**config.mk**
```make
export PLATFORM = ihp-sg13g2
export DESIGN_NAME = aes_mix_columns_iter_flat
export DESIGN_NICKNAME = d
export VERILOG_FILES = /design/src/rtl/aes_mix_columns_iter_if.sv /design/src/rtl/aes_mix_columns_iter.sv /design/src/flat_wrapper.sv
export SDC_FILE = /design/constraint.sdc
export NUM_CORES = 1
export LEC_CHECK = 0
export ABC_AREA = 1
export BUFFER_PORTS_ARGS = -buffer_cell sg13g2_buf_4
export CAP_MARGIN = 20
export CELL_PAD_IN_SITES_DETAIL_PLACEMENT = 1
export CELL_PAD_IN_SITES_GLOBAL_PLACEMENT = 1
export CORE_MARGIN = 22
export CORE_UTILIZATION = 36
export CTS_BUF_LIST = sg13g2_buf_4 sg13g2_buf_8
export CTS_CLUSTER_SIZE = 4
export DETAILED_ROUTE_END_ITERATION = 16
export GPL_TIMING_DRIVEN = 0
export PLACE_DENSITY = 0.73
export SYNTH_ARGS = -nofsm -noshare
export SYNTH_HDL_FRONTEND = slang
export SYNTH_SLANG_ARGS = --single-unit
```
**constraint.sdc**
```tcl
create_clock -name clk -period 3.3 [get_ports clk]
set_clock_uncertainty 0.2 [all_clocks]
set_input_delay 0.495 -clock clk [delete_from_list [all_inputs] [get_ports clk]]
set_output_delay 0.495 -clock clk [all_outputs]
set_load 0.03 [all_outputs]
```
**src/rtl/aes_mix_columns_iter_if.sv**
```systemverilog
// ============================================================================
// aes_mix_columns_iter_if : input/output valid-ready bundle for MixColumns
// Rev 1.0 ; MIX_COLUMNS_INV_EN adds inv_mode
// ============================================================================
`default_nettype none

interface aes_mix_columns_iter_if;
    logic         in_valid;
    logic         in_ready;
    logic [127:0] data_in;
    logic         last_round;
`ifdef MIX_COLUMNS_INV_EN
    logic         inv_mode;
`endif
    logic         out_valid;
    logic         out_ready;
    logic [127:0] data_out;

    modport master (
`ifdef MIX_COLUMNS_INV_EN
        output inv_mode,
`endif
        output in_valid, data_in, last_round, out_ready,
        input  in_ready, out_valid, data_out
    );

    modport slave (
`ifdef MIX_COLUMNS_INV_EN
        input  inv_mode,
`endif
        input  in_valid, data_in, last_round, out_ready,
        output in_ready, out_valid, data_out
    );
endinterface

`default_nettype wire

```
**src/rtl/aes_mix_columns_iter.sv**
```systemverilog
// ============================================================================
// aes_mix_columns_iter : iterative AES MixColumns, COLS_PER_CYCLE columns/clk
// Rev 1.0 ; MIX_COLUMNS_INV_EN adds InvMixColumns selected by inv_mode
// ============================================================================
`default_nettype none

module aes_mix_columns_iter #(
    parameter int COLS_PER_CYCLE = 1
) (
    input  logic                   clk,
    input  logic                   rst_n,
    aes_mix_columns_iter_if.slave  bus
);

    localparam int ITERS = 4 / COLS_PER_CYCLE;

    if (COLS_PER_CYCLE != 1 && COLS_PER_CYCLE != 2 && COLS_PER_CYCLE != 4) begin : g_bad_cols
        $error("aes_mix_columns_iter: COLS_PER_CYCLE must be 1, 2 or 4");
    end

    typedef enum logic [1:0] {
        S_IDLE = 2'd0,
        S_CALC = 2'd1,
        S_DONE = 2'd2
    } state_t;

    state_t       state_q, state_d;
    logic [127:0] work_q, work_d;
    logic [2:0]   col_q, col_d;
    logic         last_q, last_d;
    logic         in_ready_q, in_ready_d;
    logic         out_valid_q, out_valid_d;
    logic [127:0] data_out_q, data_out_d;
`ifdef MIX_COLUMNS_INV_EN
    logic         inv_q, inv_d;
`endif

    function automatic logic [7:0] xtime(input logic [7:0] x);
        return {x[6:0], 1'b0} ^ (x[7] ? 8'h1B : 8'h00);
    endfunction

    function automatic logic [31:0] mix_fwd(input logic [31:0] a);
        logic [7:0] a0, a1, a2, a3;
        {a0, a1, a2, a3} = a;
        return {xtime(a0) ^ xtime(a1) ^ a1 ^ a2 ^ a3,
                a0 ^ xtime(a1) ^ xtime(a2) ^ a2 ^ a3,
                a0 ^ a1 ^ xtime(a2) ^ xtime(a3) ^ a3,
                xtime(a0) ^ a0 ^ a1 ^ a2 ^ xtime(a3)};
    endfunction

`ifdef MIX_COLUMNS_INV_EN
    // 9/11/13/14 multiples from one x2/x4/x8 chain per byte
    function automatic logic [31:0] mix_inv(input logic [31:0] a);
        logic [7:0] x1 [4];
        logic [7:0] m9 [4], m11 [4], m13 [4], m14 [4];
        logic [7:0] x2, x4, x8;
        for (int i = 0; i < 4; i++) begin
            x1[i]  = a[31-8*i -: 8];
            x2     = xtime(x1[i]);
            x4     = xtime(x2);
            x8     = xtime(x4);
            m9[i]  = x8 ^ x1[i];
            m11[i] = x8 ^ x2 ^ x1[i];
            m13[i] = x8 ^ x4 ^ x1[i];
            m14[i] = x8 ^ x4 ^ x2;
        end
        return {m14[0] ^ m11[1] ^ m13[2] ^ m9[3],
                m9[0]  ^ m14[1] ^ m11[2] ^ m13[3],
                m13[0] ^ m9[1]  ^ m14[2] ^ m11[3],
                m11[0] ^ m13[1] ^ m9[2]  ^ m14[3]};
    endfunction
`endif

    function automatic logic [127:0] calc_step(input logic [127:0] w, input logic [2:0] col);
        logic [127:0] r;
        logic [1:0]   idx;
        logic [31:0]  c;
        r = w;
        for (int k = 0; k < COLS_PER_CYCLE; k++) begin
            idx = col[1:0] + 2'(k);
            c   = w[127-32*int'(idx) -: 32];
            if (!last_q) begin
`ifdef MIX_COLUMNS_INV_EN
                c = inv_q ? mix_inv(c) : mix_fwd(c);
`else
                c = mix_fwd(c);
`endif
            end
            r[127-32*int'(idx) -: 32] = c;
        end
        return r;
    endfunction

    always_comb begin
        state_d     = state_q;
        work_d      = work_q;
        col_d       = col_q;
        last_d      = last_q;
        in_ready_d  = in_ready_q;
        out_valid_d = out_valid_q;
        data_out_d  = data_out_q;
`ifdef MIX_COLUMNS_INV_EN
        inv_d       = inv_q;
`endif
        case (state_q)
            S_IDLE: begin
                if (bus.in_valid) begin
                    work_d     = bus.data_in;
                    last_d     = bus.last_round;
`ifdef MIX_COLUMNS_INV_EN
                    inv_d      = bus.inv_mode;
`endif
                    col_d      = 3'd0;
                    in_ready_d = 1'b0;
                    state_d    = S_CALC;
                end
            end
            S_CALC: begin
                work_d = calc_step(work_q, col_q);
                col_d  = col_q + 3'(COLS_PER_CYCLE);
                if (col_d == 3'd4) begin
                    out_valid_d = 1'b1;
                    data_out_d  = work_d;
                    state_d     = S_DONE;
                end
            end
            S_DONE: begin
                if (bus.out_ready) begin
                    out_valid_d = 1'b0;
                    in_ready_d  = 1'b1;
                    state_d     = S_IDLE;
                end
            end
            default: begin
                out_valid_d = 1'b0;
                in_ready_d  = 1'b1;
                state_d     = S_IDLE;
            end
        endcase
    end

    always_ff @(posedge clk or negedge rst_n) begin
        if (!rst_n) begin
            state_q     <= S_IDLE;
            work_q      <= '0;
            col_q       <= '0;
            last_q      <= 1'b0;
            in_ready_q  <= 1'b1;
            out_valid_q <= 1'b0;
            data_out_q  <= '0;
`ifdef MIX_COLUMNS_INV_EN
            inv_q       <= 1'b0;
`endif
        end else begin
            state_q     <= state_d;
            work_q      <= work_d;
            col_q       <= col_d;
            last_q      <= last_d;
            in_ready_q  <= in_ready_d;
            out_valid_q <= out_valid_d;
            data_out_q  <= data_out_d;
`ifdef MIX_COLUMNS_INV_EN
            inv_q       <= inv_d;
`endif
        end
    end

    assign bus.in_ready  = in_ready_q;
    assign bus.out_valid = out_valid_q;
    assign bus.data_out  = data_out_q;

endmodule

`default_nettype wire

```
**src/flat_wrapper.sv**
```systemverilog
// flat-port wrapper written by rule: the top's interface ports become plain ports
module aes_mix_columns_iter_flat 
#(
    parameter int COLS_PER_CYCLE = 1
)
  (clk, rst_n, bus_in_valid, bus_data_in, bus_last_round, bus_out_ready, bus_in_ready, bus_out_valid, bus_data_out);
  aes_mix_columns_iter_if bus_i ();
  input  logic clk;
  input  logic rst_n;
  input wire logic [$bits(bus_i.in_valid)-1:0] bus_in_valid;
  input wire logic [$bits(bus_i.data_in)-1:0] bus_data_in;
  input wire logic [$bits(bus_i.last_round)-1:0] bus_last_round;
  input wire logic [$bits(bus_i.out_ready)-1:0] bus_out_ready;
  output wire logic [$bits(bus_i.in_ready)-1:0] bus_in_ready;
  output wire logic [$bits(bus_i.out_valid)-1:0] bus_out_valid;
  output wire logic [$bits(bus_i.data_out)-1:0] bus_data_out;
  assign bus_i.in_valid = bus_in_valid;
  assign bus_i.data_in = bus_data_in;
  assign bus_i.last_round = bus_last_round;
  assign bus_i.out_ready = bus_out_ready;
  assign bus_in_ready = bus_i.in_ready;
  assign bus_out_valid = bus_i.out_valid;
  assign bus_data_out = bus_i.data_out;
  aes_mix_columns_iter #(.COLS_PER_CYCLE(COLS_PER_CYCLE)) u_core (.clk(clk), .rst_n(rst_n), .bus(bus_i));
endmodule
```
==> out/metrics.yaml, run 1 <==
status: "finished, violations left"
violations: "max-fanout violations"
clk_path_buf_depth: 3
yosys-top-cells-area: "dfrbpq_1, nand2_1, nand3_1, a21oi_1, nor2_1"
hold_end: "u_core.bus.data_out[46]"
drtPass1Iterations: 5
tightestPinTransition_ns: 0.449
syn_avg_cell_area_um2: 12.4
netlist_area_um2: 33300
antenna_cells: 0
grt_pass1_vias: 20900
viasPerCell: 6.43
critPathLaunchType: "flip-flop"
yosys.cell_types.count: 25
maxCapViolations: 0
slew_headroom_pct: 82.1
crit_type: "reg -> reg"
grtUsageTotal_pct: 14.4
cp.arrival_ns: 3.22
io_pins: 263
fillers: 6852
rsz0062_at_grt: "false"
synthFlopType: "dfrbpq_1"
synth.ff_latch_count: 264
clock_sinks: 264
num_vias: 20800
totalWireLength_um: 135000
die_area_um2: 121000
r2r_end: "u_core.bus.data_out[108]"
path_max_fanout: 8
insertion_delay_ns: 0.40
portBuffers: 262
die_x_um: 348
r2r_setup_slack_ns: 0.13
ctsRootBufferMaster: "buf_8"
nets: 3353
dp_hpwl_um: 113000
crit_required_ns: 3.35
final_max_slew_viol_count: 0
core_um2: 91900
holdWs_ns: 0.0968
yosysTopAreaCell: "dfrbpq_1"
drc: 0
antenna_found_initial: 0
die_h_um: 348
synth.top_cell.area_share_pct: 38.8
clock.fmax_mhz: 316
taps: 0
synth_cells: 2679
yosysSeqAreaShare_pct: 38.8
rows: 80
drtIter0Drc: 1580
end_kind: "flip-flop"
drv_fanout: 1
grt-ovfl-total: 0
regArea_um2: 12900
most-common-layout-cells: "nand2_1, nand3_1, buf_4"
hold_viol: 0
area_growth_pct: 22.5
path_clk_slew_ns: 0.03
start_util_pct: 36.2
drtAntennaViolNets: 0
ys_warn_count: 1
period_needed_ns: 3.17
r2r_start: "u_core.col_q[0]"
wire_per_inst_um: 41.9
gp_congestion: 0.549
period_share_pct: 96.0
min_path_cells: 2
finalSetupTns_ns: 0
cts_buffers: 83
grt_pass1_wl_um: 187000
grt_start_max_net_pins: 17
final_layout_size_suffix_gt1_share_pct: 17.2
htree_num_levels: 4
reg2reg_depth: 20
cts_tree: "built"
syn_nets: 2812
setup_viol: 0
multi_input_area_um2: 17000
hold_path.class: "reg -> reg"
final_common_cell: "nand2_1"
hold_start: "u_core.bus.data_out[46]"
==> how the worst max path moves through the flow <==
stage / cells past startpoint / to / from / slack, ns
floorplan: 17 / u_core.bus.data_out[4] / u_core.col_q[1] / 1.47
global placement: 1 / u_core.bus.data_out[48] / rst_n / 0.37
detailed placement: 20 / u_core.work_q[14] / u_core.col_q[1] / 0.02
CTS: 20 / u_core.work_q[46] / u_core.col_q[1] / 0.001
global route: 20 / u_core.bus.data_out[108] / u_core.col_q[0] / 0.02
finish: 20 / u_core.bus.data_out[108] / u_core.col_q[0] / 0.13
==> worst max-delay path: stages (launching register included) <==
cell,delay (ns)
dfrbpq_1,0.23
buf_16,0.10
buf_1,0.19
nor2_2,0.09
buf_8,0.11
buf_8,0.08
buf_1,0.23
nand2_1,0.08
nand2_1,0.06
nor2_1,0.10
buf_8,0.11
buf_1,0.25
nand2_1,0.16
nand2_2,0.10
xnor2_1,0.11
nand2_1,0.09
nand3_1,0.05
buf_2,0.12
nand3_1,0.20
nand3_1,0.22
nor2b_1,0.15
==> cell families after synthesis <==
group,synth area share [%]
xor gates and xnor gates,2.53
buffers and inverters,10.0
and+or+nand+nor,40.6
muxes,0.163
DFF,38.8
AOI/OAI and AO/OA,7.82
==> cells in the mapped netlist (2+ instances only) <==
cell type / n
and2_1: 14
xnor2_1: 55
buf_4: 32
nor2_2: 19
nor2_1: 169
a21oi_1: 169
buf_1: 91
nand2b_1: 120
nand3b_1: 2
nand3_1: 307
nand2_2: 67
nor2b_1: 56
mux2_1: 3
inv_2: 6
buf_2: 39
buf_16: 7
o21ai_1: 117
inv_1: 176
inv_4: 2
nor3_1: 13
xor2_1: 3
dfrbpq_1: 264
nand2_1: 925
buf_8: 22
==> sequential cells by signal, indices dropped and copies added (netlist names) <==
| register | cells |
|---|---|
| u_core.state_q | 2 |
| u_core.work_q | 128 |
| u_core.col_q | 3 |
| u_core.last_q | 1 |
| u_core.bus.in_ready | 1 |
| u_core.bus.data_out | 128 |
| u_core.bus.out_valid | 1 |
==> through the flow <==
| step | std cells | util [%] | cell area, um^2 | worst slack, ns |
|---|---|---|---|---|
| floorplan | 2679 | - | 33300 | 1.47 |
| global placement | 2941 | 40.4 | 37100 | 0.368 |
| detailed placement | 3135 | 41.9 | 38500 | 0.0194 |
| CTS | 3232 | 44.4 | 40800 | 0.00130 |
| global route | 3232 | 44.4 | 40800 | 0.0245 |
| finish | 3232 | 44.4 | 40800 | 0.132 |
==> routing by layer <==
metal | routed length [um] | share of wire (%) | vias to the layer above | GRT usage [%]
Metal1 | - | - | 9753 | -
Metal2 | 61700 | 46 | 10000 | 33.3
Metal3 | 62900 | 46 | 972 | 24.0
Metal4 | 10200 | 7.5 | 40 | 1.13
Metal5 | 769 | 0.57 | - | 0.199
==> layout make-up <==
type | count | share of cell area (%)
buffer | 191 | 5.67
clock buffer | 97 | 5.61
inverter | 184 | 2.51
multi-input combinational | 2040 | 41.7
sequential | 264 | 31.7
timing repair buffer | 456 | 12.8
==> repair_timing <==
item	4_1_cts	5_1_grt
endpoints found under the setup margin	0	22
resized for setup	0	2
setup buffers	0	0
hold buffers	0	0
Power of run 1 is left out: the tool's default activity adds up to more than one toggle a clock period on the data nets, which glitch-free logic cannot reach.
==> run 2, diff against run 1 <==
CORE_UTILIZATION = 40   (was 36)
GPL_TIMING_DRIVEN = default   (was 0)
HOLD_SLACK_MARGIN = 0.1   (was default)
PLACE_DENSITY = 0.8   (was 0.73)
==> run 2 against run 1 <==
  * The run still ends with max-fanout violations unresolved
  * Utilization rose by 3.0 points
  * Design area is 3.8% lower
  * Critical path depth down 2
  * Highest routed layer unchanged
  * Register-to-register slack better by 0.24 ns
  * Final cell count decreased by 3.3%
  * Via count down 6.1%
  * Worst hold slack better by 0.0016 ns
  * Count of clock-buffer cells in the layout unchanged
  * Critical path type unchanged
==> out/metrics.yaml, run 2 (synthesis gave the netlist of run 1 again) <==
nets: 3246
area_growth_pct: 17.8
clk_path_buf_depth: 3
slew_headroom_pct: 72.9
hold_viol: 0
critPathLaunchType: "flip-flop"
die_x_um: 333
cts_setup_buffers: 0
setup_viol: 0
grt_pass1_wl_um: 160000
grt_pass1_vias: 20100
final_max_slew_viol_count: 0
gp_congestion: 0.550
core_um2: 82700
drtIter0Drc: 1230
num_vias: 19500
crit_type: "reg -> reg"
path_max_fanout: 8
ctsRootBufferMaster: "buf_8"
holdWs_ns: 0.0985
die_area_um2: 111000
cp.arrival_ns: 2.94
drv_fanout: 1
portBuffers: 262
slowest_stage: "nand2_1"
taps: 0
final_common_cell: "nand2_1"
grtUsageTotal_pct: 12.7
die_h_um: 333
most-common-layout-cells: "nand2_1, nand3_1, buf_4, dfrbpq_1, buf_1"
clock.fmax_mhz: 342
crit_chain: "inv_2 > buf_1 > buf_1 > buf_1 > nand3_1 > nand2_1 > nor2_1 > buf_1 > nand2_1 > nand2_2 > nand2_1 > nand2_1 > nand2_1 > nand2_1 > nand2_1 > nand2_1 > a21oi_1 > o21ai_1"
utilization_pct: 47.4
multi_input_area_um2: 17000
grt-ovfl-total: 0
fillers: 6162
crit_required_ns: 3.32
htree_num_levels: 4
cts_tree: "built"
path_common_cell: "nand2_1"
wire_per_inst_um: 35.1
hold_path.class: "reg -> reg"
rows: 76
grt_start_max_net_pins: 17
critPathMaxStageDelay_ns: 0.33
drtPass1Iterations: 5
cp_top_family: "simple AND/OR/NAND/NOR gates"
regArea_um2: 12900
clock_sinks: 264
cts_buffers: 83
end_kind: "flip-flop"
finalSetupTns_ns: 0
tightestPinTransition_ns: 0.680
violations: "max-fanout violations"
period_needed_ns: 2.93
drc: 0
insertion_delay_ns: 0.35
crit_buf_inv: 5
antenna_cells: 0
path_clk_slew_ns: 0.02
dp_hpwl_um: 90000
viasPerCell: 6.25
antenna_found_initial: 0
rsz0062_at_grt: "false"
start_util_pct: 40.3
period_share_pct: 88.7
final_layout_size_suffix_gt1_share_pct: 15.0
totalWireLength_um: 110000
drtAntennaViolNets: 0
maxCapViolations: 0
status: "finished, violations left"
io_pins: 263
-- run 2: cell count changes in the layout (fill, tap and decap cells not counted) --
| cell | change |
|---|---|
| dlygate4sd3_1 | +7 |
| buf_8 | -19 |
| buf_2 | -30 |
| buf_16 | -7 |
| buf_4 | -30 |
| buf_1 | -28 |
-- run 2: final timing paths --
kind                                           end  slack, ns  cells past startpoint                     from
setup / recovery           u_core.bus.data_out[20]       0.37                     18          u_core.col_q[0]
hold / removal             u_core.bus.data_out[52]        0.1                      2  u_core.bus.data_out[52]
setup reg to reg           u_core.bus.data_out[20]       0.37                     18          u_core.col_q[0]
hold reg to reg            u_core.bus.data_out[52]        0.1                      2  u_core.bus.data_out[52]
max in group asynchronous        u_core.work_q[47]       1.71                      5                    rst_n
min in group asynchronous  u_core.bus.data_out[94]       0.19                      1                    rst_n
-- run 2: layout make-up --
type / count / share of cell area [%]
repair buffers: 540 / 15.2
clock buffers: 97 / 5.83
inverters: 184 / 2.61
multi-input cells: 2040 / 43.4
flip-flops and latches: 264 / 33.0
-- run 2: repair_timing --
item | CTS | global route
hold buffers | 6 | 1
gates resized for setup | 0 | 0
hold endpoints to repair | 6 | 1
-- run 2: layer usage --
metal	wire length, um	global-route usage [%]
Metal5	311	0.0368
Metal4	5750	0.775
Metal3	51600	21.4
Metal2	52100	29.6
-- run 2: tightest hold or removal path: stages, from the launching register on --
cell	delay, ns
dfrbpq_1	0.18
nand2_1	0.04
o21ai_1	0.04
-- run 2: metrics by stage --
| stage | worst slack [ns] | instances | cell area [um^2] |
|---|---|---|---|
| 6_report | 0.373 | 3125 | 39200 |
| 2_1_floorplan | 1.47 | 2679 | 33300 |
| 4_1_cts | 0.442 | 3124 | 39200 |
| 3_3_place_gp | 0.536 | 3021 | 36800 |
| 5_1_grt | 0.175 | 3125 | 39200 |
| 3_5_place_dp | 0.461 | 3021 | 36800 |
Power of run 2 is left out for the same reason.
==> run 3, diff against run 2 <==
CELL_PAD_IN_SITES_GLOBAL_PLACEMENT = 2   (was 1)
PLACE_DENSITY = 0.95   (was 0.8)
==> run 3 against run 2 <==
  * Via count up 1.4%
  * Die area unchanged
  * Largest cell class unchanged
  * Flip-flop and latch count stayed put
  * The flow still finishes with violations (max-fanout violations)
  * First-iteration DRC count fell by 0.33%
  * Highest routed layer unchanged
  * Critical path type unchanged
  * Critical endpoint is now u_core.work_q[91]
  * Register-to-register slack better by 0.08 ns
  * Utilization grew 0.12 points
  * Worst setup slack better by 0.080 ns
==> out/metrics.yaml, run 3 (synthesis gave the netlist of run 1 again) <==
io_pins: 263
area_growth_pct: 18.1
crit_required_ns: 3.35
critPathMaxStageDelay_ns: 0.38
clock.fmax_mhz: 351
period_share_pct: 86.3
grtUsageTotal_pct: 12.7
dp_hpwl_um: 90200
drc: 0
antenna_found_initial: 0
violations: "max-fanout violations"
hold_start: "u_core.work_q[33]"
crit_type: "reg -> reg"
final_layout_size_suffix_gt1_share_pct: 14.9
taps: 0
cp.arrival_ns: 2.90
rsz0062_at_grt: "false"
final_max_slew_viol_count: 0
startpoint: "u_core.col_q[1]"
most-common-layout-cells: "nand2_1, nand3_1, dfrbpq_1"
grt_start_max_net_pins: 17
status: "finished, violations left"
slew_headroom_pct: 75.3
critPathLaunchType: "flip-flop"
grt_pass1_wl_um: 159000
wl_metal4_um: 6990
die_x_um: 333
cts_tree: "built"
grt_pass1_vias: 20100
portBuffers: 262
clock_sinks: 264
fillers: 6163
start_util_pct: 40.3
path_common_cell: "nand2_1"
die_h_um: 333
cts_resized: 0
drt-metal2-wl_um: 54800
htree_num_levels: 4
num_vias: 19800
gp_congestion: 0.579
grt-ovfl-total: 0
hold_viol: 0
final_common_cell: "nand2_1"
drtIter0Drc: 1226
dr_wl_metal3_um: 48000
clk_path_buf_depth: 3
setup_viol: 0
slowest_stage: "nand2_1"
finalSetupTns_ns: 0
core_um2: 82700
tightestPinTransition_ns: 0.619
viasPerCell: 6.31
path_max_fanout: 8
drtAntennaViolNets: 0
wire_per_inst_um: 35.0
cts_buffers: 83
period_needed_ns: 2.85
ctsRootBufferMaster: "buf_8"
r2r_start: "u_core.col_q[1]"
maxCapViolations: 0
nets: 3257
drtPass1Iterations: 5
rows: 76
end_kind: "flip-flop"
antenna_cells: 0
drv_fanout: 1
die_area_um2: 111000
totalWireLength_um: 110000
crit_chain: "buf_1 > inv_4 > nand2_1 > buf_1 > buf_1 > nor2b_1 > nor2_1 > nand2_2 > nand2_1 > nand2_2 > nand2_1 > nand2_1 > nand2_1 > nand2_1 > nand2_1 > nand2_1 > nand2_1 > nand3_1 > nand2_1 > nand2_1"
path_clk_slew_ns: 0.03
hold_path.class: "reg -> reg"
insertion_delay_ns: 0.37
run 3: final cells by class:
class / count / area [um^2] / share of cell area (%)
clock buffers: 97 / 2290 / 5.82
inverters: 184 / 1020 / 2.60
multi-input cells: 2040 / 17000 / 43.3
flip-flops and latches: 264 / 12900 / 32.9
repair buffers: 551 / 6070 / 15.4
run 3: layer usage:
layer	global-route usage, %	share of wire (%)
Metal4	0.986	6.4
Metal2	31.3	50
Metal5	0	0.012
Metal3	19.8	44
run 3: stage by stage:
stage	worst slack, ns	utilization (%)	cell area (um^2)	hold WS (ns)	instances
3_5_place_dp	0.554	44.5	36800	0.0834	3026
3_3_place_gp	0.629	44.5	36800	0.0832	3026
6_report	0.453	47.5	39300	0.0961	3136
2_1_floorplan	1.47	-	33300	0.0678	2679
5_1_grt	0.356	47.5	39300	0.105	3136
4_1_cts	0.531	47.4	39200	0.101	3126
run 3: final timing paths:
kind	to	slack (ns)	depth (start not counted)
max	u_core.work_q[91]	0.45	20
min	u_core.work_q[33]	0.1	2
max reg2reg	u_core.work_q[91]	0.45	20
min reg2reg	u_core.work_q[33]	0.1	2
max in group asynchronous	u_core.work_q[24]	1.37	6
min in group asynchronous	u_core.bus.data_out[116]	0.54	2
run 3: what timing repair did:
item	CTS	global route
hold buffers	3	10
setup endpoints to repair	0	0
hold endpoints to repair	3	10
setup buffers	0	0
run 3: critical path, delay by kind of cell (launching register included):
| kind | cells | cell delay (ns) |
|---|---|---|
| buffers and inverters | 4 | 0.71 |
| and+or+nand+nor | 16 | 1.57 |
| DFF | 1 | 0.26 |
Power of run 3 is left out for the same reason.
